$ cat config.mk
export PLATFORM = ihp-sg13g2
export DESIGN_NAME = prach_tdm_pattern_gen
export DESIGN_NICKNAME = d
export VERILOG_FILES = /design/src/rtl/prach_tdm_pattern_gen.sv
export SDC_FILE = /design/constraint.sdc
export NUM_CORES = 1
export LEC_CHECK = 0
export ABC_AREA = 1
export BUFFER_PORTS_ARGS = -buffer_cell sg13g2_buf_4
export CAP_MARGIN = 20
export CORE_MARGIN = 22
export CORE_UTILIZATION = 53
export CTS_CLUSTER_SIZE = 5
export DETAILED_ROUTE_END_ITERATION = 12
export MAX_ROUTING_LAYER = Metal4
export PLACE_DENSITY = 0.87
export SYNTH_ARGS = -nofsm -noshare
export SYNTH_HDL_FRONTEND = slang
export SYNTH_SLANG_ARGS = --single-unit
$ cat constraint.sdc
create_clock -name clk_jesd -period 6.7 [get_ports clk_jesd]
set_input_delay 1.675 -clock clk_jesd [delete_from_list [all_inputs] [get_ports clk_jesd]]
set_output_delay 1.675 -clock clk_jesd [all_outputs]
set_load 0.02 [all_outputs]
$ cat src/rtl/prach_tdm_pattern_gen.sv
// PRACH TDM stimulus generator: emits cfg_len sample periods of NUM_CHN TDM
// beats on an Avalon-ST style bus, placing a mode-dependent pattern on the
// selected channel slot of the masked antenna lanes.
module prach_tdm_pattern_gen #(
  parameter int unsigned NUM_ANT = 8,
  parameter int unsigned NUM_CHN = 4,
  parameter int unsigned DW      = 32,
  parameter int unsigned CHN_W   = 8
) (
  input  logic                  clk_jesd,
  input  logic                  rst_jesd_n,
  input  logic                  start,
  input  logic [1:0]            cfg_mode,
  input  logic [15:0]           cfg_len,
  input  logic [NUM_ANT-1:0]    cfg_ant_mask,
  input  logic [CHN_W-1:0]      cfg_chn_sel,
  input  logic [DW-1:0]         cfg_amp,
  input  logic [15:0]           cfg_sync_dly,
  output logic                  busy,
  output logic                  done,
  output logic [NUM_ANT*DW-1:0] avst_source_data,
  output logic                  avst_source_valid,
  output logic [CHN_W-1:0]      avst_source_channel,
  output logic                  sync_out
);

  localparam int unsigned HW = DW / 2;

  typedef enum logic [1:0] {S_IDLE, S_RUN, S_DONE} state_t;
  typedef enum logic [1:0] {M_ZERO, M_IMPULSE, M_CONST, M_RAMP} mode_t;

  state_t               r_state, w_state_nxt;
  mode_t                r_mode, w_mode;
  logic [15:0]          r_len;
  logic [NUM_ANT-1:0]   r_mask, w_mask;
  logic [CHN_W-1:0]     r_sel, w_sel;
  logic [DW-1:0]        r_amp, w_amp;
  logic [15:0]          r_sync_dly, w_sync_dly;

  logic [CHN_W-1:0]     r_chn, w_chn_nxt;
  logic [15:0]          r_smp, w_smp_nxt;
  logic [31:0]          r_beat, w_beat_nxt;

  logic                 r_busy, r_done, r_valid, r_sync;
  logic [NUM_ANT*DW-1:0] r_data, w_data;
  logic                 w_valid_nxt, w_sync;
  logic [DW-1:0]        w_lane;
  logic                 w_accept, w_wrap, w_last;

  assign w_accept = (r_state == S_IDLE) && start;
  assign w_wrap   = (r_chn == CHN_W'(NUM_CHN - 1));
  assign w_last   = w_wrap && (r_smp == r_len - 16'd1);

  // On the accepting cycle the latched config is not yet loaded, so beat 0 is
  // built from the live cfg inputs; afterwards only the latched copy is used.
  assign w_mode     = w_accept ? mode_t'(cfg_mode) : r_mode;
  assign w_mask     = w_accept ? cfg_ant_mask      : r_mask;
  assign w_sel      = w_accept ? cfg_chn_sel       : r_sel;
  assign w_amp      = w_accept ? cfg_amp           : r_amp;
  assign w_sync_dly = w_accept ? cfg_sync_dly      : r_sync_dly;

  // Next state and next beat position (counters idle at zero outside RUN)
  always_comb begin
    w_state_nxt = r_state;
    w_valid_nxt = 1'b0;
    w_chn_nxt   = '0;
    w_smp_nxt   = '0;
    w_beat_nxt  = '0;
    unique case (r_state)
      S_IDLE: begin
        if (start) begin
          if (cfg_len == 16'd0) begin
            w_state_nxt = S_DONE;
          end else begin
            w_state_nxt = S_RUN;
            w_valid_nxt = 1'b1;
          end
        end
      end
      S_RUN: begin
        if (w_last) begin
          w_state_nxt = S_DONE;
        end else begin
          w_valid_nxt = 1'b1;
          w_beat_nxt  = r_beat + 32'd1;
          if (w_wrap) begin
            w_smp_nxt = r_smp + 16'd1;
          end else begin
            w_chn_nxt = r_chn + CHN_W'(1);
            w_smp_nxt = r_smp;
          end
        end
      end
      S_DONE:  w_state_nxt = S_IDLE;
      default: w_state_nxt = S_IDLE;
    endcase
  end

  // Lane pattern and sync flag for the beat about to be registered
  always_comb begin
    unique case (w_mode)
      M_ZERO:    w_lane = '0;
      M_IMPULSE: w_lane = (w_smp_nxt == 16'd0) ? w_amp : '0;
      M_CONST:   w_lane = w_amp;
      M_RAMP:    w_lane = {HW'(w_smp_nxt), HW'(w_smp_nxt)};
      default:   w_lane = '0;
    endcase
    w_data = '0;
    w_sync = 1'b0;
    if (w_valid_nxt) begin
      w_sync = (w_beat_nxt == {16'd0, w_sync_dly});
      for (int unsigned a = 0; a < NUM_ANT; a++) begin
        if (w_mask[a] && (w_chn_nxt == w_sel)) begin
          w_data[NUM_ANT*DW-1-DW*a -: DW] = w_lane;
        end
      end
    end
  end

  // State, config latch, counters and registered outputs
  always_ff @(posedge clk_jesd) begin
    if (!rst_jesd_n) begin
      r_state    <= S_IDLE;
      r_mode     <= M_ZERO;
      r_len      <= '0;
      r_mask     <= '0;
      r_sel      <= '0;
      r_amp      <= '0;
      r_sync_dly <= '0;
      r_chn      <= '0;
      r_smp      <= '0;
      r_beat     <= '0;
      r_busy     <= 1'b0;
      r_done     <= 1'b0;
      r_valid    <= 1'b0;
      r_sync     <= 1'b0;
      r_data     <= '0;
    end else begin
      r_state <= w_state_nxt;
      if (w_accept) begin
        r_mode     <= mode_t'(cfg_mode);
        r_len      <= cfg_len;
        r_mask     <= cfg_ant_mask;
        r_sel      <= cfg_chn_sel;
        r_amp      <= cfg_amp;
        r_sync_dly <= cfg_sync_dly;
      end
      r_chn   <= w_chn_nxt;
      r_smp   <= w_smp_nxt;
      r_beat  <= w_beat_nxt;
      r_busy  <= (w_state_nxt == S_RUN);
      r_done  <= (w_state_nxt == S_DONE);
      r_valid <= w_valid_nxt;
      r_sync  <= w_sync;
      r_data  <= w_data;
    end
  end

  assign busy                = r_busy;
  assign done                = r_done;
  assign avst_source_valid   = r_valid;
  assign avst_source_channel = r_chn;
  assign avst_source_data    = r_data;
  assign sync_out            = r_sync;

endmodule

==> run_results.csv, run 1 <==
group,metric,value,unit
timing,fin_skew,0.0199,ns
placed_design,dpl-instance-area,37500,um^2
clock_tree,cts_made_buffers,97,
worst_setup_path,reg2reg_depth,24,
floorplan,dieWidth,282,um
timing,drv_fanout,1,
pwr,p_per_area,156,nW/um^2
layout,final_nets,2491,
min_path,hp-class,"reg2reg",
pwr,clock_power_share,45.7,%
yosys,yosysWarningCount,1,
layout,finalNonFillerCells,2405,
timing,fin_crit_sh,66.7,%
route,wl,85.3,mm
worst_setup_path,cp.required,6.93,ns
status,violations,"fanout limit",
worst_setup_path,reg2reg_from,"r_len[1]",
clock_tree,cts_setup_buffers,0,
route,route.metal3.wl,35.6,mm
worst_setup_path,cp_max_fo,8,
clock_tree,cts_tree,"done",
clock_tree,cts_hold_repair.buffers,0,
timing,finalWorstSetupSlack,2.23,ns
floorplan,dieArea,79700,um^2
route,num_vias,14400,
pwr,vdd_drop_max,3.14,mV
global_routing,overflow,0,
timing,setup_viol,0,
global_routing,grt_max_degree,17,
worst_setup_path,crit_end,"avst_source_data[137]",
pwr,p_int,5.45,mW
floorplan,core_area,55800,um^2
worst_setup_path,critPathKind,"reg2reg",
yosys,synth.cell_area,30100,um^2
job,maxCapViolations,0,
worst_setup_path,critPathLaunch,"r_len[1]",
worst_setup_path,reg2reg_slack,2.23,ns
pwr,switching_share,16.9,%
pwr,power_leakage,1280,nW
placed_design,hpwl,58.2,mm
pwr,power_frac_seq,49.9,%
timing,finalSetupTns,0,ns
clock_tree,htreeDepth,4,
floorplan,initial_utilization,53.9,%
timing,worstMarginPinSlew,0.544,ns
route,routed_via_density,5.97,
floorplan,num_tap_cells,0,
yosys,synth_cell_types,29,
route,drc,0,
timing,slew_violations,0,
floorplan,die_y,282,um
clock_tree,cts_root_buf,"buf_8",
placed_design,dp.cells,2307,
layout,seqCellArea,19400,um^2
clock_tree,insertion_delay,0.40,ns
timing,whs,0.326,ns
global_routing,grt_pass1_wl,123,mm
status,outcome,"complete, but fails checks",
worst_setup_path,startpoint_type,"register",
placed_design,gp_congestion,0.799,
layout,fillers,2008,
layout,final_cell_mix,"dfrbpq_1, tiehi, buf_4, a21oi_1, nor2_1",
yosys,seq_area_frac_synth,64.7,%
layout,fin_area,41900,um^2
layout,multi_input_area,8730,um^2
route,initialDrtViolationCount,955,
pwr,finalPower,6.56,mW
timing,fmax,0.224,GHz
worst_setup_path,r2r_end,"avst_source_data[137]",
worst_setup_path,arrival,4.70,ns
global_routing,grt_pass1_vias,14200,
timing,period_needed,4.47,ns
route,antenna_left,0,
global_routing,grt_usage,18.9,%
clock_tree,path_clk_slew,0.02,ns
yosys,synth_area_per_cell,19.3,um^2
timing,finalHoldViolCount,0,
clock_tree,clkSinkCount,397,
clock_tree,ctsResizeCount,0,
yosys,syn_inst,1560,
layout,fin_util,75.2,%
route,firstDrtPassIters,4,
route,metal4WireLength,4.99,mm
pwr,pwr-share-comb,4.3,%
route,metal2Wirelength,44.7,mm
layout,drive_above_1_share,20.1,%
timing,relSlewSlack,78.3,%
layout,antenna_cells,0,
layout,areaGrowthSynthToFinish,39.4,%
route,wire_per_inst,35.5,um
worst_setup_path,worstSetupEndpointType,"register",
global_routing,antenna_found_initial,0,
placed_design,dp_slack,2.32,ns
pwr,p_switching,1.11,mW
floorplan,pin_count,353,
placed_design,portBuffers,352,
clock_tree,clock_path_buffers,3,
timing,rsz0062_at_grt,"no",
yosys,synth-seq-cells,397,
floorplan,rows,62,
how the worst min path moves through the flow:
stage | startpoint | end | slack, ns | cells after the start
2_1_floorplan | r_len[11] | r_len[11] | 0.29 | 2
3_3_place_gp | r_beat[31] | r_beat[31] | 0.31 | 2
3_5_place_dp | r_beat[31] | r_beat[31] | 0.32 | 2
4_1_cts | r_beat[31] | r_beat[31] | 0.32 | 2
5_1_grt | r_beat[31] | r_beat[31] | 0.35 | 2
6_report | r_len[4] | r_len[4] | 0.33 | 2
cells in the mapped netlist, drive strengths merged:
master       number  area, um^2
dlygate4sd1       1        14.5
o21ai            91         826
and3              2        25.4
nand3b           34         432
xnor2            28         406
xor2             14         203
nand2b           96         871
tiehi             1        7.26
a21oi           284        2580
nand2           104         795
inv              67         381
nand3            47         426
nor2            168        1240
nor4              6        65.3
nor2b            18         181
buf             126        1340
and2             16         145
dlygate4sd2      11         160
nand4            21         229
dfrbpq          397       19400
nor3             28         305
cells by family after synthesis:
kind of cell           share of synthesized area (%)
buffers and inverters                           6.30
flip-flops                                      64.7
other                                         0.0241
AND/OR/NAND/NOR                                 15.7
XOR/XNOR                                        2.03
AO/OA/AOI/OAI                                   11.3
layout make-up:
cell class              count  area share [%]
flip-flops and latches    397            46.4
multi-input cells         957            20.8
repair buffers            489            14.6
clock buffers              98            10.5
tie cells                 397            6.87
inverters                  67           0.908
per-layer routing:
| metal | up-vias | GRT usage [%] | part of all wire (%) |
|---|---|---|---|
| Metal2 | 6951 | 35.2 | 52 |
| Metal5 | - | - | 0 |
| Metal4 | 0 | 1.21 | 5.8 |
| Metal3 | 644 | 20.0 | 42 |
| Metal1 | 6758 | - | - |
state kept, by name, indices dropped and copies added, names as in the netlist:
| name | count |
|---|---|
| avst_source_channel | 8 |
| avst_source_data | 256 |
| r_amp | 32 |
| r_beat | 32 |
| r_len | 16 |
| r_mask | 8 |
| r_mode | 2 |
| r_sel | 8 |
| r_smp | 16 |
| r_state | 2 |
| r_sync_dly | 16 |
| sync_out | 1 |
critical path, cell delays in order, from the launching register on:
cell      delay [ns]
dfrbpq_1        0.20
nor2_1          0.18
nand3_1         0.16
nor3_1          0.19
nand3_1         0.27
nor3_1          0.14
nand3_1         0.22
nand2_1         0.08
nand2_1         0.07
xor2_1          0.10
nor3_1          0.13
nand3_1         0.28
nand2_2         0.20
buf_1           0.19
buf_1           0.20
nor3_1          0.11
nor2_1          0.10
nand4_1         0.11
nor2_1          0.11
nand2_1         0.08
nand2_2         0.09
buf_1           0.22
buf_1           0.23
nand3b_1        0.42
a21oi_1         0.24
power groups by stage:
stage | Sequential (mW) | Combinational [mW] | Clock [mW]
2_1_floorplan | 3.30 | 0.199 | 0
3_3_place_gp | 3.30 | 0.254 | 0
4_1_cts | 3.28 | 0.269 | 2.98
3_5_place_dp | 3.30 | 0.260 | 0
6_report | 3.28 | 0.285 | 3.00
5_1_grt | 3.28 | 0.310 | 3.08
No activity file was read; power rests on OpenSTA's default activity.
==> inputs of run 2 (changes only) <==
Settings changed: CORE_UTILIZATION 53 to 49, PLACE_DENSITY 0.87 to 0.84.
Clock period 6.7 ns to 3.6 ns, I/O delays scaled along.
==> run 2 against run 1 <==
  * The run still ends with fanout limit unresolved
  * Non-clock buffer count up 70
  * Routed wire length down 2.0%
  * First-iteration DRC count up 3.8%
  * Clock skew down 0.0046 ns
  * Power up 86%
  * Final cell count up 2.9%
  * Clock power up 85%
  * Hold slack better by 0.0064 ns
  * Register-to-register slack worse by 2.0 ns
  * Sequential power up 86%
  * Worst setup slack worse by 2.0 ns
  * Combinational power up 100%
==> run_results.csv, run 2 (synthesis gave the netlist of run 1 again) <==
group,metric,value,unit
timing,relSlewSlack,84.0,%
floorplan,dieArea,85100,um^2
worst_setup_path,reg2reg_from,"r_len[1]",
timing,fmax,0.296,GHz
layout,drive_above_1_share,21.7,%
timing,fin_crit_sh,93.9,%
clock_tree,cts_made_buffers,97,
timing,fin_skew,0.0152,ns
layout,fin_util,70.2,%
worst_setup_path,reg2reg_slack,0.22,ns
floorplan,num_tap_cells,0,
layout,multi_input_area,8730,um^2
status,violations,"fanout limit",
clock_tree,htreeDepth,4,
timing,slew_violations,0,
pwr,power_leakage,1540,nW
timing,period_needed,3.38,ns
floorplan,core_area,60900,um^2
floorplan,pin_count,353,
min_path,whs_path_depth,2,
placed_design,gp_congestion,0.760,
worst_setup_path,startpoint_type,"register",
pwr,finalPower,12.2,mW
route,initialDrtViolationCount,991,
pwr,vdd_drop_max,7.55,mV
clock_tree,clkSinkCount,397,
layout,fillers,2459,
route,wl,83.6,mm
worst_setup_path,cp.required,3.85,ns
layout,areaGrowthSynthToFinish,42.1,%
worst_setup_path,arrival,3.63,ns
placed_design,hpwl,57.9,mm
global_routing,overflow,0,
pwr,p_per_area,286,nW/um^2
clock_tree,cts_root_buf,"buf_8",
worst_setup_path,worstSetupEndpointType,"register",
placed_design,dp.cells,2333,
worst_setup_path,critPathLaunch,"r_len[1]",
global_routing,grt_max_degree,17,
floorplan,rows,65,
status,outcome,"complete, but fails checks",
global_routing,antenna_found_initial,0,
layout,final_nets,2561,
floorplan,dieWidth,292,um
layout,seqCellArea,19400,um^2
placed_design,portBuffers,352,
min_path,hp-class,"reg2reg",
timing,drv_fanout,1,
route,drc,0,
timing,worstMarginPinSlew,0.400,ns
global_routing,grt_usage,16.7,%
layout,largest_reg_flops,256,
worst_setup_path,r2r_end,"avst_source_data[183]",
clock_tree,clock_path_buffers,3,
global_routing,grt_pass1_wl,116,mm
clock_tree,insertion_delay,0.41,ns
worst_setup_path,critPathKind,"reg2reg",
route,antenna_left,0,
clock_tree,path_clk_slew,0.02,ns
route,wire_per_inst,33.8,um
placed_design,dpl-instance-area,37800,um^2
timing,finalHoldViolCount,0,
layout,final_cell_mix,"dfrbpq_1, tiehi, buf_4, a21oi_1, nor2_1",
global_routing,grt_pass1_vias,14100,
min_path,whs_endpoint,"r_len[12]",
floorplan,die_y,292,um
worst_setup_path,reg2reg_depth,18,
floorplan,initial_utilization,49.4,%
clock_tree,cts_hold_repair.buffers,0,
clock_tree,cts_tree,"done",
min_path,hold_start,"r_len[12]",
route,num_vias,14200,
layout,fin_area,42700,um^2
timing,finalSetupTns,0,ns
route,firstDrtPassIters,5,
layout,antenna_cells,0,
layout,finalNonFillerCells,2475,
route,routed_via_density,5.75,
worst_setup_path,cp_max_fo,8,
job,maxCapViolations,0,
timing,setup_viol,0,
==> run 2: changes by cell type in the layout (fill, tap and decap cells not counted) <==
cell   before  now
buf_1     137  155
buf_2       0   18
buf_4     352  386
==> run 2: critical path, cell delays in order, from the launching register on <==
cell	delay, ns
dfrbpq_1	0.20
nor2_1	0.17
nand4_1	0.22
nor3_2	0.12
nand4_1	0.22
nor3_1	0.18
nand2_1	0.14
nor2_1	0.12
xnor2_1	0.12
xnor2_1	0.08
nand3_1	0.07
nand2_2	0.12
buf_1	0.20
a21oi_1	0.21
inv_1	0.08
nor3_2	0.21
nand2b_1	0.39
buf_4	0.21
a21oi_1	0.16
==> run 2: power breakdown <==
part	total (mW)	switching (mW)	internal, mW
registers	6.10	0.0205	6.08
clock network	5.55	1.64	3.90
logic	0.578	0.361	0.217
total	12.2	2.02	10.2
==> run 2: worst max path at each step <==
stage,endpoint,slack [ns]
floorplan,avst_source_data[126],0.97
global route,sync_out,-0.04
CTS,avst_source_data[67],0.02
global placement,avst_source_data[131],0.33
finish,avst_source_data[183],0.22
detailed placement,avst_source_data[131],0.08
==> run 2: final cells by class <==
| cell class | instances | share of cell area [%] |
|---|---|---|
| Multi-Input combinational cell | 957 | 20.4 |
| Clock buffer | 98 | 10.3 |
| Tie cell | 397 | 6.74 |
| Inverter | 67 | 0.892 |
| Timing Repair Buffer | 559 | 16.1 |
| Sequential cell | 397 | 45.5 |
==> run 2: through the flow <==
step / hold WS, ns / worst slack, ns
floorplan: 0.291 / 0.966
global placement: 0.313 / 0.333
detailed placement: 0.321 / 0.0783
CTS: 0.331 / 0.0168
global route: 0.348 / -0.0405
finish: 0.333 / 0.220
==> run 2: layer usage <==
layer	wire, um	share of wire, %	track usage, %
Metal2	42500	51	30.7
Metal3	36300	43	18.6
Metal4	4840	5.8	0.416
Metal5	0	0	-
==> run 2: repair_timing <==
| item | 4_1_cts | 5_1_grt |
|---|---|---|
| hold endpoints to repair | 0 | 0 |
| resized for setup | 0 | 4 |
| endpoints found under the setup margin | 0 | 259 |
| setup buffers | 0 | 44 |
==> inputs of run 3 (changes only) <==
Settings changed: CELL_PAD_IN_SITES_DETAIL_PLACEMENT set to 1, CELL_PAD_IN_SITES_GLOBAL_PLACEMENT set to 1, CORE_UTILIZATION 49 to 40, PLACE_DENSITY 0.84 to 0.85.
==> run 3 against run 2 <==
  * The run still ends with fanout limit unresolved
  * Hold slack gained 0.0020 ns
  * Clock skew grew 0.0080 ns
  * Critical path depth grew 2
  * Worst setup slack gained 0.041 ns
  * Largest power group unchanged
  * Design area shrank 0.13%
  * Largest cell class unchanged
  * Routed wire length grew 8.1%
  * Non-clock buffer count shrank 2
==> run_results.csv, run 3 (synthesis gave the netlist of run 1 again) <==
group,metric,value,unit
status,outcome,"complete, but fails checks",
status,violations,"fanout limit",
floorplan,rows,72,
job,maxCapViolations,0,
worst_setup_path,reg2reg_depth,20,
route,wire_per_inst,36.5,um
timing,worstMarginPinSlew,0.457,ns
route,num_vias,14100,
global_routing,overflow,0,
worst_setup_path,cp_max_fo,8,
placed_design,dp.cells,2339,
global_routing,antenna_found_initial,0,
layout,largest_reg_flops,256,
global_routing,grt_usage,15.6,%
timing,finalWorstSetupSlack,0.261,ns
route,routed_via_density,5.71,
worst_setup_path,r2r_end,"avst_source_data[155]",
clock_tree,clkSinkCount,397,
floorplan,dieWidth,318,um
route,route.metal3.wl,37.7,mm
clock_tree,insertion_delay,0.42,ns
pwr,finalPower,12.3,mW
worst_setup_path,reg2reg_slack,0.26,ns
layout,final_cell_mix,"dfrbpq_1, tiehi, buf_4, a21oi_1, buf_1",
pwr,p_per_area,287,nW/um^2
timing,period_needed,3.34,ns
global_routing,grt_pass1_vias,14900,
timing,setup_viol,0,
floorplan,die_y,318,um
min_path,whs_endpoint,"r_beat[31]",
placed_design,dp_slack,0.0476,ns
worst_setup_path,arrival,3.59,ns
clock_tree,cts_hold_repair.buffers,0,
worst_setup_path,worstSetupEndpointType,"register",
route,wl,90.4,mm
global_routing,grt_max_degree,17,
timing,finalHoldViolCount,0,
global_routing,grt_pass1_wl,129,mm
floorplan,core_area,74600,um^2
timing,slew_violations,0,
route,metal2Wirelength,49.8,mm
clock_tree,cts_made_buffers,97,
route,metal4WireLength,2.81,mm
timing,fmax,0.299,GHz
pwr,power_leakage,2090,nW
layout,final_nets,2559,
worst_setup_path,cp.required,3.86,ns
placed_design,hpwl,63.5,mm
route,initialDrtViolationCount,889,
floorplan,num_tap_cells,0,
timing,fin_skew,0.0232,ns
min_path,whs_path_depth,2,
timing,relSlewSlack,81.8,%
floorplan,dieArea,101000,um^2
clock_tree,path_clk_slew,0.02,ns
min_path,hp-class,"reg2reg",
pwr,vdd_drop_max,6.92,mV
worst_setup_path,startpoint_type,"register",
route,antenna_left,0,
min_path,hold_start,"r_beat[31]",
layout,drive_above_1_share,21.5,%
placed_design,gp_congestion,0.759,
route,firstDrtPassIters,4,
clock_tree,htreeDepth,4,
clock_tree,clock_path_buffers,3,
layout,fin_area,42700,um^2
placed_design,dpl-instance-area,37800,um^2
clock_tree,cts_root_buf,"buf_8",
floorplan,initial_utilization,40.3,%
route,drc,0,
timing,finalSetupTns,0,ns
timing,drv_fanout,1,
floorplan,pin_count,353,
worst_setup_path,critPathKind,"reg2reg",
layout,finalNonFillerCells,2473,
layout,areaGrowthSynthToFinish,41.9,%
timing,fin_crit_sh,92.8,%
layout,antenna_cells,0,
clock_tree,cts_tree,"done",
placed_design,portBuffers,352,
worst_setup_path,reg2reg_from,"r_len[1]",
## run 3: changes by cell type in the layout (fill, tap and decap cells not counted)
| cell | change |
|---|---|
| buf_4 | -11 |
| buf_1 | +8 |
| nor2_1 | -2 |
| nor2_2 | +2 |
| buf_8 | +1 |
| nand2_1 | -1 |
| nand2_2 | +1 |
| nor2b_1 | -1 |
| nor2b_2 | +1 |
| nor3_1 | -1 |
| nor3_2 | +1 |
## run 3: routing by layer
layer   global-route usage, %  share of wire (%)
Metal4                  0.423                3.1
Metal2                   29.3                 55
Metal3                   16.8                 42
Metal5                      -                  0
## run 3: worst max-delay path by stage
stage | from | endpoint | cells past startpoint
2_1_floorplan | avst_source_channel[0] | avst_source_data[126] | 29
3_3_place_gp | r_len[1] | avst_source_data[180] | 23
3_5_place_dp | r_len[1] | avst_source_data[173] | 22
4_1_cts | r_len[1] | avst_source_data[115] | 22
5_1_grt | r_len[1] | sync_out | 24
6_report | r_len[1] | avst_source_data[155] | 20
## run 3: layout make-up
cell class              count  area (um^2)
tie cells                 397         2880
inverters                  67          381
clock buffers              98         4400
multi-input cells         957         8750
fillers                  4647        31900
repair buffers            557         6810
flip-flops and latches    397        19400
## run 3: power breakdown
part	switching (mW)	internal, mW
sequential	0.0226	6.07
clock	1.67	3.90
combinational	0.372	0.210
## run 3: what timing repair did
item | in CTS | in global routing
setup endpoints to repair | 10 | 256
pin swaps | 0 | 8
resized for setup | 0 | 8
setup buffers | 8 | 28
gates cloned | 0 | 0
## run 3: metrics by stage
| step | hold WS, ns | util, % |
|---|---|---|
| 2_1_floorplan | 0.291 | - |
| 3_3_place_gp | 0.315 | 50.7 |
| 3_5_place_dp | 0.319 | 50.7 |
| 4_1_cts | 0.325 | 56.7 |
| 5_1_grt | 0.354 | 57.2 |
| 6_report | 0.335 | 57.2 |
## run 3: worst max-delay path: stages (launching register included)
cell,delay (ns)
dfrbpq_1,0.21
nor2_2,0.12
nand4_1,0.18
nor3_2,0.12
nand4_1,0.20
nor3_1,0.20
nand2_1,0.16
nor2_1,0.14
xnor2_1,0.13
xnor2_1,0.11
nand3_1,0.12
nand2_2,0.09
buf_1,0.14
nor3_1,0.09
nor2_1,0.11
nand4_1,0.13
nor2_1,0.10
nand2_1,0.08
nand2_2,0.13
nand3b_1,0.43
a21oi_1,0.21
